[src/rtl/apb_mst_bridge.sv]
// APB requester bridge: one local command in, one APB SETUP/ACCESS transfer out,
// one response back. A single transfer is in flight at a time. A wait counter
// aborts transfers whose responder never raises PREADY.
//
// Handshakes: a local transfer happens on a rising edge where valid and ready
// are both high. The bridge raises cmd_ready only in IDLE, and it holds rsp_valid
// and every rsp_* field stable until it sees rsp_ready.
module apb_mst_bridge #(
  parameter int DATA_SIZE = 32,
  parameter int ADDR_SIZE = 6,
  parameter int TIMEOUT   = 16
) (
  input  logic                   PCLK,
  input  logic                   PRESET,
  input  logic                   cmd_valid,
  output logic                   cmd_ready,
  input  logic                   cmd_write,
  input  logic [ADDR_SIZE-1:0]   cmd_addr,
  input  logic [DATA_SIZE-1:0]   cmd_wdata,
  input  logic [DATA_SIZE/8-1:0] cmd_strobe,
  output logic                   rsp_valid,
  input  logic                   rsp_ready,
  output logic [DATA_SIZE-1:0]   rsp_rdata,
  output logic                   rsp_err,
  output logic                   rsp_timeout,
  output logic [ADDR_SIZE-1:0]   PADDR,
  output logic                   PSEL,
  output logic                   PENABLE,
  output logic                   PWRITE,
  output logic [DATA_SIZE-1:0]   PWDATA,
  output logic [DATA_SIZE/8-1:0] PSTROBE,
  input  logic                   PREADY,
  input  logic [DATA_SIZE-1:0]   PRDATA,
  input  logic                   PSLVERR
);

  localparam int CW = $clog2(TIMEOUT + 1);
  localparam logic [CW-1:0] CNT_LAST = CW'(TIMEOUT - 1);

  // The state is kept as a named enum so that checkers can bind to it.
  typedef enum logic [1:0] {IDLE, SETUP, ACCESS, RESP} state_t;

  state_t        state;
  state_t        state_next;
  logic [CW-1:0] wait_cnt;
  logic          timeout_hit;
  logic          psel_d;
  logic          penable_d;
  logic          rsp_valid_d;

  assign cmd_ready = (state == IDLE);

  // Last ACCESS cycle that may still run without PREADY has been reached.
  assign timeout_hit = (state == ACCESS) && !PREADY && (wait_cnt == CNT_LAST);

  // State register
  always_ff @(posedge PCLK or posedge PRESET) begin
    if (PRESET) state <= IDLE;
    else        state <= state_next;
  end

  // Next-state logic
  always_comb begin
    state_next = state;
    case (state)
      IDLE:    if (cmd_valid) state_next = SETUP;
      SETUP:   state_next = ACCESS;
      ACCESS:  if (PREADY || timeout_hit) state_next = RESP;
      RESP:    if (rsp_ready) state_next = IDLE;
      default: state_next = IDLE;
    endcase
  end

  // Output decode of the next state, so the registered outputs track the state
  always_comb begin
    psel_d      = (state_next == SETUP) || (state_next == ACCESS);
    penable_d   = (state_next == ACCESS);
    rsp_valid_d = (state_next == RESP);
  end

  // Output register for the APB control lines and rsp_valid; reset drops them at once
  always_ff @(posedge PCLK or posedge PRESET) begin
    if (PRESET) begin
      PSEL      <= 1'b0;
      PENABLE   <= 1'b0;
      rsp_valid <= 1'b0;
    end else begin
      PSEL      <= psel_d;
      PENABLE   <= penable_d;
      rsp_valid <= rsp_valid_d;
    end
  end

  // ACCESS wait counter: cleared in SETUP, stops at the limit because ACCESS exits there
  always_ff @(posedge PCLK or posedge PRESET) begin
    if (PRESET) begin
      wait_cnt <= '0;
    end else if (state == SETUP) begin
      wait_cnt <= '0;
    end else if ((state == ACCESS) && !PREADY && !timeout_hit) begin
      wait_cnt <= wait_cnt + 1'b1;
    end
  end

  // Request latch on accept. Reads drive no strobes. The fields hold after the transfer.
  always_ff @(posedge PCLK or posedge PRESET) begin
    if (PRESET) begin
      PADDR   <= '0;
      PWRITE  <= 1'b0;
      PWDATA  <= '0;
      PSTROBE <= '0;
    end else if ((state == IDLE) && cmd_valid) begin
      PADDR   <= cmd_addr;
      PWRITE  <= cmd_write;
      PWDATA  <= cmd_wdata;
      PSTROBE <= cmd_write ? cmd_strobe : '0;
    end
  end

  // Response capture at the end of ACCESS, either completed or aborted
  always_ff @(posedge PCLK or posedge PRESET) begin
    if (PRESET) begin
      rsp_rdata   <= '0;
      rsp_err     <= 1'b0;
      rsp_timeout <= 1'b0;
    end else if ((state == ACCESS) && PREADY) begin
      rsp_rdata   <= PWRITE ? '0 : PRDATA;
      rsp_err     <= PSLVERR;
      rsp_timeout <= 1'b0;
    end else if (timeout_hit) begin
      rsp_rdata   <= '0;
      rsp_err     <= 1'b1;
      rsp_timeout <= 1'b1;
    end
  end

endmodule

[config.mk]
export PLATFORM = ihp-sg13g2
export DESIGN_NAME = apb_mst_bridge
export DESIGN_NICKNAME = d
export VERILOG_FILES = /design/src/rtl/apb_mst_bridge.sv
export SDC_FILE = /design/constraint.sdc
export NUM_CORES = 1
export LEC_CHECK = 0
export BUFFER_PORTS_ARGS = -buffer_cell sg13g2_buf_2
export CAP_MARGIN = 15
export CELL_PAD_IN_SITES_DETAIL_PLACEMENT = 1
export CELL_PAD_IN_SITES_GLOBAL_PLACEMENT = 1
export CORE_ASPECT_RATIO = 1.4
export CORE_MARGIN = 20
export CORE_UTILIZATION = 35
export DETAILED_ROUTE_END_ITERATION = 12
export PLACE_DENSITY = 0.82
export SLEW_MARGIN = 10
export SYNTH_ARGS = -nofsm -noshare
export SYNTH_HDL_FRONTEND = slang
export SYNTH_SLANG_ARGS = --single-unit
[constraint.sdc]
create_clock -name PCLK -period 2.4 [get_ports PCLK]
set_input_delay 0 -clock PCLK [delete_from_list [all_inputs] [get_ports PCLK]]
set_output_delay 0 -clock PCLK [all_outputs]
set_load 0.01 [all_outputs]
==> flow_metrics.tcl, run 1 <==
set metrics [dict create \
    run_status "finished with violations" \
    failed_checks "max-fanout violations" \
    worstHoldPathType "in -> async" \
    crit_fanout 8 \
    final_nets 744 \
    groute.usage.overall 0.0835 \
    dr.first_iter.drc_count 213 \
    max_stage_delay_ps 400 \
    post-route-cell-area_mm2 0.0110 \
    pwr_total_w 0.00666 \
    pins_over_their_fanout_limit 1 \
    wire_length_of_the_first_global_routing_pass_um 32400 \
    final.hold.worst_slack_ps 54.5 \
    via_count_of_the_first_global_routing_pass 4316 \
    post_synth_inst_count 381 \
    pre_cts_slack_ps 972 \
    worst_slew_pin_slew_ps 404 \
    synthesis.area_mm2 0.00755 \
    postSynthRegisterBits 87 \
    grt_antenna_before_repair 0 \
    cts_htree_levels 4 \
    rr_endpoint "rsp_rdata[13]" \
    fillerInstances 1344 \
    detailedRoute.firstPassIterationCount 4 \
    power.static_leakage_nw 662 \
    seq_area_frac_synth 0.565 \
    core-area_mm2 0.0211 \
    timing_worst_setup_path_type "reg -> reg" \
    max_freq_ghz 0.467 \
    timing.final.crit_share 0.892 \
    dpl-instance-area_mm2 0.00889 \
    peakVddDrop_uv 12600 \
    cp.arrival_ps 2310 \
    wl_per_cell_um 32.4 \
    post-route-drc-count 0 \
    clk_pin_slew_worst_setup_hold_paths_ps 30 \
    critPathCaptureType "flop" \
    cts_resized 0 \
    cts_buf_count 17 \
    worst_setup_path_startpoint "state[1]" \
    final_worst_slack_ps 258 \
    pwr_density_cell_mw_per_mm2 604 \
    grt_overflow_total 0 \
    clkSinkCount 87 \
    dp_hpwl_um 14900 \
    postSynthNetCount 462 \
    required_time_of_the_critical_path_ps 2570 \
    area_growth_pct 46.1 \
    vias 3890 \
    synth-warning-count 1 \
    cp_cell_sequence "nor2b_1 -> buf_1 -> buf_1 -> nand4_1 -> dlygate4sd3_1 -> nand3_1 -> dlygate4sd3_1" \
    critPathSlowestCell "sg13g2_dlygate4sd3_1" \
    num_tap_cells 0 \
    maxSlewViolCount 0 \
    layout-drive-gt1-share 0.284 \
    root_buffer "sg13g2_buf_8" \
    initial_utilization 0.358 \
    post_drt_via_cell_ratio 5.81 \
    maximum_number_of_pins_on_one_net_before_global_route_repair 17 \
    timing.final.crit_period_ps 2140 \
    critical_path.reg2reg.startpoint "state[1]" \
    tritoncts_clock_tree "done" \
    n_antenna_cell 0 \
    relSlewSlack 0.839 \
    gp_routability_congestion 0.614 \
    worst-r2r-cell-count 7 \
    placementRows 45 \
    clockBufferDepth 2 \
    routed_wl_um 21700 \
    synth_area_per_cell_um2 19.8 \
    chipHeight_um 214 \
    synthDistinctLibCells 27 \
    hold_viol 0 \
    design.portCount 162 \
    die_width_um 164 \
    io_buffers 161 \
    finClkSkew_ps 3.74 \
    grt_setup_unrepaired "no" \
    worst_setup_slack_for_register_to_register_paths_ps 260 \
    final-setup-viol-count 0 \
    clk-insertion-delay-late_ps 290 \
    timing.critical_path.from_type "flop" \
    drt.antenna.violating_nets 0 \
    critPathCapture "rsp_rdata[13]" \
    fp.dieArea_mm2 0.0351 \
    final.setup.tns_ps 0 \
    cap_viol_max_count 0 \
]
[registers in the layout (all words and copies together), names as in the netlist]
name         flops
PADDR            6
PENABLE          1
PSEL             1
PSTROBE          4
PWDATA          32
PWRITE           1
rsp_err          1
rsp_rdata       32
rsp_timeout      1
rsp_valid        1
state            2
wait_cnt         5
[routing by layer]
metal   wire length (um)  track usage  up-vias
Metal5                 0            0        -
Metal4               504      0.00580        0
Metal3              9690        0.128       59
Metal2             11500        0.210     1847
Metal1                 -            -     1984
[logic make-up (layout without fill, tap and decap cells)]
logic type,after synthesis,after routing,synth area share
compound gates,46,46,0.0579
simple gates,162,162,0.196
flops,87,87,0.565
buf+inv,42,331,0.0747
mux,44,44,0.107
[through the flow]
stage	std cells	utilization
2_1_floorplan	381	-
3_3_place_gp	562	0.422
3_5_place_dp	562	0.422
4_1_cts	670	0.524
5_1_grt	670	0.524
6_report	670	0.524
[how the worst min path moves through the flow]
stage | from | end | slack (ps)
after floorplan | PRDATA[30] | rsp_rdata[30] | 130
after global routing | PRESET | PADDR[1] | 50
after detailed placement | cmd_wdata[23] | PWDATA[23] | 200
after CTS | PRESET | PADDR[1] | 30
after global placement | cmd_wdata[29] | PWDATA[29] | 190
final | PRESET | PADDR[1] | 50
[synthesized netlist by cell type]
cell	count	area [um2]
sg13g2_o21ai_1	36	327
sg13g2_buf_1	15	109
sg13g2_and2_1	4	36.3
sg13g2_a22oi_1	2	21.7
sg13g2_buf_8	5	118
sg13g2_nand3_1	34	308
sg13g2_or2_2	1	10.9
sg13g2_nor2_1	5	36.3
sg13g2_mux2_2	5	99.8
sg13g2_a21oi_1	5	45.4
sg13g2_nor4_1	2	21.8
sg13g2_buf_4	4	58.1
sg13g2_nand2_1	38	276
sg13g2_nand2_2	1	10.9
sg13g2_nor2b_1	34	308
sg13g2_mux2_1	39	708
sg13g2_buf_16	4	181
sg13g2_nor2_2	1	10.9
sg13g2_dfrbpq_1	87	4260
sg13g2_and4_1	1	14.5
sg13g2_nand4_1	34	370
sg13g2_a221oi_1	3	43.5
sg13g2_buf_2	6	54.4
sg13g2_nor3_1	2	18.1
sg13g2_nand2b_1	2	18.1
sg13g2_and3_1	3	38.1
sg13g2_inv_1	8	43.5
[area by class of cell]
cell class | count | area, um2 | area share
Sequential cell | 87 | 4260 | 0.386
Multi-Input combinational cell | 252 | 2720 | 0.247
Clock inverter | 9 | 49.0 | 0.00444
Timing Repair Buffer | 297 | 3200 | 0.290
Clock buffer | 17 | 749 | 0.0679
Inverter | 8 | 43.5 | 0.00395
[cells in the final DEF (no fill, tap or decap), types with 2 or more instances in the layout]
master / count
sg13g2_nand2_1: 38
sg13g2_nor3_1: 2
sg13g2_nand2b_1: 2
sg13g2_dlygate4sd3_1: 82
sg13g2_mux2_2: 5
sg13g2_nor2_1: 5
sg13g2_buf_1: 50
sg13g2_a21oi_1: 5
sg13g2_nand3_1: 34
sg13g2_nand4_1: 34
sg13g2_dfrbpq_1: 87
sg13g2_and2_1: 4
sg13g2_and3_1: 3
sg13g2_nor4_1: 2
sg13g2_a22oi_1: 2
sg13g2_inv_1: 17
sg13g2_nor2b_1: 34
sg13g2_mux2_1: 39
sg13g2_buf_2: 164
sg13g2_buf_16: 16
sg13g2_a221oi_1: 3
sg13g2_o21ai_1: 36
[critical path, delay by kind of cell, from the launching register on]
family	cells	cell delay, ps
flip-flops	1	250
buffers and inverters	4	1240
AND/OR/NAND/NOR	3	530
[power by group]
group          internal [W]  total [W]  switching, W
Sequential          0.00291    0.00322      0.000315
Combinational       0.00103    0.00198      0.000951
Clock               0.00101    0.00147      0.000458
Total               0.00494    0.00666       0.00172
[repair_timing]
item	4_1_cts	5_1_grt
setup buffers	0	0
hold buffers	82	0
endpoints found under the hold margin	80	0
Power figures use the tool's default switching activity.
==> run 2, diff against run 1 <==
--- a/config.mk
+++ b/config.mk
@@ -14,6 +14,7 @@
 export CORE_UTILIZATION = 35
 export DETAILED_ROUTE_END_ITERATION = 12
 export PLACE_DENSITY = 0.82
+export REMOVE_ABC_BUFFERS = 1
 export SLEW_MARGIN = 10
 export SYNTH_ARGS = -nofsm -noshare
 export SYNTH_HDL_FRONTEND = slang
==> flow_metrics.tcl, run 2 (synthesis results as in run 1) <==
set metrics [dict create \
    multi_input_comb_area_mm2 0.00272 \
    layout.area.seq_mm2 0.00426 \
    timing.critical_path.from_type "flop" \
    detailroute.wirelength.metal3_um 9720 \
    final_core_utilization 0.523 \
    mostFrequentLayoutCell "sg13g2_buf_2" \
    power.share.combinational 0.294 \
    clock_share_of_power 0.222 \
    p_int_w 0.00491 \
    cts_htree_levels 4 \
    maxSlewViolCount 0 \
    clk-insertion-delay-late_ps 300 \
    post_cts.repair.setup_buffers 0 \
    cts_hold_repair.buffers 80 \
    final-setup-viol-count 0 \
    highest_metal_used "Metal5" \
    hold_viol 0 \
    cap_viol_max_count 0 \
    detailedRoute.firstPassIterationCount 4 \
    worst_slew_pin_slew_ps 247 \
    initial_utilization 0.358 \
    maximum_number_of_pins_on_one_net_before_global_route_repair 17 \
    crit_family "buffers and inverters" \
    failed_checks "max-fanout violations" \
    core-area_mm2 0.0211 \
    io_buffers 161 \
    vias 3982 \
    timing.final.crit_period_ps 1750 \
    wl_per_cell_um 32.9 \
    clkSinkCount 87 \
    chipHeight_um 214 \
    dr.first_iter.drc_count 140 \
    crit_top_cell "sg13g2_buf_1" \
    clk_pin_slew_worst_setup_hold_paths_ps 30 \
    run_status "finished with violations" \
    root_buffer "sg13g2_buf_8" \
    detail_route.wirelength.metal2_um 12100 \
    cts_resized 0 \
    relSlewSlack 0.901 \
    final.hold.worst_slack_ps 22.1 \
    timing_worst_setup_path_type "reg -> reg" \
    post-route-drc-count 0 \
    netSwitchingPower_w 0.00175 \
    post_drt_via_cell_ratio 5.94 \
    fillerInstances 1352 \
    max_freq_ghz 0.571 \
    design.portCount 162 \
    num_tap_cells 0 \
    fp.dieArea_mm2 0.0351 \
    final_nets 744 \
    wire_length_of_the_first_global_routing_pass_um 32900 \
    grt_setup_unrepaired "no" \
    n_antenna_cell 0 \
    final.setup.tns_ps 0 \
    max_stage_delay_ps 430 \
    dp_hpwl_um 15200 \
    peakVddDrop_uv 8900 \
    finClkSkew_ps 4.93 \
    groute.usage.overall 0.0848 \
    tritoncts_clock_tree "done" \
    pins_over_their_fanout_limit 1 \
    cp_cell_sequence "buf_1 -> nor2b_1 -> buf_1 -> buf_1 -> nand4_1 -> dlygate4sd3_1 -> nand3_1" \
    metal4RoutedLength_um 223 \
    cp.arrival_ps 1920 \
    crit_fanout 8 \
    die_width_um 164 \
    biggestRegsByFlops "PWDATA (32), rsp_rdata (32), PADDR (6)" \
    p_sw_frac 0.263 \
    worst-path-buf-inv 4 \
    routed_wl_um 22100 \
    cts_buf_count 17 \
    power.static_leakage_nw 666 \
    via_count_of_the_first_global_routing_pass 4282 \
    critPathSlowestCell "sg13g2_dlygate4sd3_1" \
    critPathCaptureType "flop" \
    grt_overflow_total 0 \
    drt.antenna.violating_nets 0 \
    layout-drive-gt1-share 0.279 \
    layout_common_cells "sg13g2_buf_2 (161), sg13g2_dfrbpq_1 (87), sg13g2_dlygate4sd3_1 (80)" \
    pwr_density_cell_mw_per_mm2 605 \
    gp_routability_congestion 0.545 \
    required_time_of_the_critical_path_ps 2570 \
    worstHoldPathType "in -> async" \
    placementRows 45 \
    area_growth_pct 45.8 \
    seq_power_share 0.484 \
    timing.final.crit_share 0.729 \
    grt_antenna_before_repair 0 \
    clockBufferDepth 2 \
]
## run 2: cell types whose count changed in the layout (fill, tap and decap cells not counted), sizes merged
cell / before / now
dlygate4sd3: 82 / 80
buf: 232 / 234
## run 2: worst register-to-register path, delay by kind of cell, from the launching register on
kind	cells	stage delay, ps
buffers and inverters	4	1000
and+or+nand+nor	3	370
DFF	1	270
## run 2: worst paths after layout
check	slack (ps)	start	cells past startpoint	end
max	650	state[1]	7	rsp_rdata[8]
min	20	PRESET	2	PWDATA[5]
min in group PCLK	150	PREADY	4	rsp_rdata[30]
max in group asynchronous	1580	PRESET	5	PWDATA[11]
min reg2reg	310	rsp_timeout	2	rsp_timeout
max reg2reg	650	state[1]	7	rsp_rdata[8]
## run 2: through the flow
step	total power (W)	std cells	setup WS, ps	cell area, um2
2_1_floorplan	0.00412	347	687	7030
3_3_place_gp	0.00497	564	1110	8900
3_5_place_dp	0.00505	564	1050	8900
4_1_cts	0.00665	670	694	11000
5_1_grt	0.00699	670	491	11000
6_report	0.00666	670	649	11000
## run 2: metal layers
layer / track usage / vias to the layer above
Metal1: - / 1988
Metal4: 0.00142 / 2
Metal3: 0.125 / 59
Metal5: 0 / -
Metal2: 0.223 / 1933
## run 2: power groups by stage
stage                     clock network, W  logic [W]  registers, W
after floorplan                          0   0.000831       0.00328
after global placement                   0    0.00178       0.00318
after CTS                          0.00150    0.00195       0.00320
after global routing               0.00156    0.00215       0.00328
after detailed placement                 0    0.00184       0.00321
final                              0.00148    0.00196       0.00322
## run 2: cell type report
class	count	share of cell area
Sequential cell	87	0.387
Clock buffer	17	0.0681
Multi-Input combinational cell	252	0.247
Clock inverter	9	0.00445
Timing Repair Buffer	297	0.289
Inverter	8	0.00396
==> run 3, diff against run 2 <==
--- a/config.mk
+++ b/config.mk
@@ -13,7 +13,7 @@
 export CORE_MARGIN = 20
 export CORE_UTILIZATION = 35
 export DETAILED_ROUTE_END_ITERATION = 12
-export PLACE_DENSITY = 0.82
+export PLACE_DENSITY = 0.85
 export REMOVE_ABC_BUFFERS = 1
 export SLEW_MARGIN = 10
 export SYNTH_ARGS = -nofsm -noshare
==> constraint.sdc (replaced) <==
create_clock -name PCLK -period 1.6 [get_ports PCLK]
set_input_delay 0 -clock PCLK [delete_from_list [all_inputs] [get_ports PCLK]]
set_output_delay 0 -clock PCLK [all_outputs]
set_load 0.01 [all_outputs]
==> flow_metrics.tcl, run 3 (synthesis results as in run 1) <==
set metrics [dict create \
    run_status "finished with violations" \
    failed_checks "max-fanout violations" \
    fillerInstances 1331 \
    final_worst_slack_ps 384 \
    maximum_number_of_pins_on_one_net_before_global_route_repair 17 \
    tritoncts_clock_tree "done" \
    detailroute.wirelength.metal3_um 10300 \
    crit_family "simple AND/OR/NAND/NOR gates" \
    required_time_of_the_critical_path_ps 1760 \
    root_buffer "sg13g2_buf_8" \
    timing_worst_setup_path_type "reg -> reg" \
    power.share.combinational 0.301 \
    multi_input_comb_area_mm2 0.00272 \
    groute.layer.metal3.usage 0.132 \
    clkSinkCount 87 \
    initial_utilization 0.358 \
    io_buffers 161 \
    final_core_utilization 0.527 \
    critical_path.reg2reg.startpoint "wait_cnt[1]" \
    chipHeight_um 214 \
    grt_antenna_before_repair 0 \
    grt_use_metal2 0.246 \
    area_growth_pct 46.9 \
    max_freq_ghz 0.823 \
    finClkSkew_ps 7.40 \
    dp_hpwl_um 15900 \
    layout.area.seq_mm2 0.00426 \
    clk_pin_slew_worst_setup_hold_paths_ps 30 \
    worst-path-buf-inv 2 \
    layout-drive-gt1-share 0.288 \
    core-area_mm2 0.0211 \
    most_heavily_used_metal_layer_in_global_routing "Metal2" \
    cts_htree_levels 4 \
    worst_setup_path_startpoint "wait_cnt[1]" \
    num_tap_cells 0 \
    hold_viol 0 \
    die_width_um 164 \
    worstHoldPathType "in -> reg" \
    metal4RoutedLength_um 501 \
    post_drt_via_cell_ratio 6.10 \
    worstHoldStart "PREADY" \
    seq_power_share 0.478 \
    p_sw_frac 0.268 \
    p_int_w 0.00742 \
    routed_wl_um 23800 \
    critPathSlowestCell "sg13g2_nand4_1" \
    post-route-drc-count 0 \
    worst_slew_pin_slew_ps 257 \
    power.static_leakage_nw 664 \
    cp_cell_sequence "nand4_1 -> buf_4 -> buf_1 -> o21ai_1 -> nand3_1" \
    grt.metal4_usage 0.000903 \
    placementRows 45 \
    timing.final.crit_share 0.760 \
    mostFrequentLayoutCell "sg13g2_buf_2" \
    layout_common_cells "sg13g2_buf_2 (167), sg13g2_dfrbpq_1 (87), sg13g2_dlygate4sd3_1 (79)" \
    finish.cell_count_without_fillers 678 \
    clk-insertion-delay-late_ps 300 \
    fp.dieArea_mm2 0.0351 \
    timing.critical_path.from_type "flop" \
    peakVddDrop_uv 20400 \
    groute.usage.overall 0.0916 \
    critPathCaptureType "flop" \
    relSlewSlack 0.897 \
    dp.cells 573 \
    gp_routability_congestion 0.544 \
    final.hold.worst_slack_ps 96.5 \
    n_antenna_cell 0 \
    dr.first_iter.drc_count 211 \
    via_count_of_the_first_global_routing_pass 4347 \
    pre_cts_slack_ps 409 \
    cts_resized 0 \
    crit_fanout 8 \
    pwr_density_cell_mw_per_mm2 914 \
    wire_length_of_the_first_global_routing_pass_um 35000 \
    vias 4139 \
    timing.final.crit_period_ps 1220 \
    clock_share_of_power 0.221 \
    wl_per_cell_um 35.1 \
    design.portCount 162 \
    cap_viol_max_count 0 \
    grt_setup_unrepaired "no" \
    maxSlewViolCount 0 \
    cts_buf_count 17 \
    detailedRoute.firstPassIterationCount 4 \
    drt.antenna.violating_nets 0 \
    detail_route.wirelength.metal2_um 13000 \
    max_stage_delay_ps 270 \
    netSwitchingPower_w 0.00272 \
    clockBufferDepth 2 \
    pins_over_their_fanout_limit 1 \
    final-setup-viol-count 0 \
    final_nets 752 \
    grt_overflow_total 0 \
    biggestRegsByFlops "PWDATA (32), rsp_rdata (32), PADDR (6)" \
    cp.arrival_ps 1380 \
]
run 3: changes by cell type in the layout (fill, tap and decap cells not counted):
cell | before | now
sg13g2_buf_4 | 1 | 2
sg13g2_buf_2 | 161 | 167
sg13g2_buf_1 | 55 | 56
sg13g2_dlygate4sd3_1 | 80 | 79
sg13g2_buf_8 | 1 | 2
run 3: what timing repair did:
action	in CTS	in global routing
hold buffers	79	0
setup buffers	0	0
endpoints found under the hold margin	80	0
run 3: metrics by stage:
stage	area [um2]	power [W]	setup TNS, ps
after floorplan	7030	0.00617	-10950
after global routing	11100	0.0106	0
after global placement	9000	0.00752	0
after CTS	11100	0.0101	0
after detailed placement	9000	0.00767	0
final	11100	0.0101	0
run 3: final cells by class:
cell class	instances	share of cell area
clock inverters	9	0.00442
repair buffers	305	0.294
clock buffers	17	0.0676
multi-input cells	252	0.246
inverters	8	0.00393
flip-flops and latches	87	0.384
run 3: routing by layer:
layer | up-vias | part of all wire
Metal5 | - | 0
Metal4 | 0 | 0.021
Metal3 | 84 | 0.43
Metal2 | 2053 | 0.55
Metal1 | 2002 | -
run 3: worst paths after layout:
kind                       slack [ps]  cells past startpoint             to
min in group asynchronous         150                      3    wait_cnt[4]
hold / removal                    100                      4   rsp_rdata[8]
hold reg to reg                   290                      2    rsp_timeout
max in group asynchronous        1040                      4  rsp_rdata[19]
setup reg to reg                  380                      5  rsp_rdata[19]
setup / recovery                  380                      5  rsp_rdata[19]
run 3: worst min-delay path, cell delays in order:
cell	delay, ps
sg13g2_buf_2	100
sg13g2_buf_1	110
sg13g2_nand4_1	60
sg13g2_nand3_1	70
run 3: power groups by stage:
stage | clock network, W | registers [W] | logic (W)
finish | 0.00224 | 0.00485 | 0.00305
global route | 0.00235 | 0.00494 | 0.00331
CTS | 0.00224 | 0.00482 | 0.00301
detailed placement | 0 | 0.00483 | 0.00285
global placement | 0 | 0.00477 | 0.00275
floorplan | 0 | 0.00493 | 0.00125
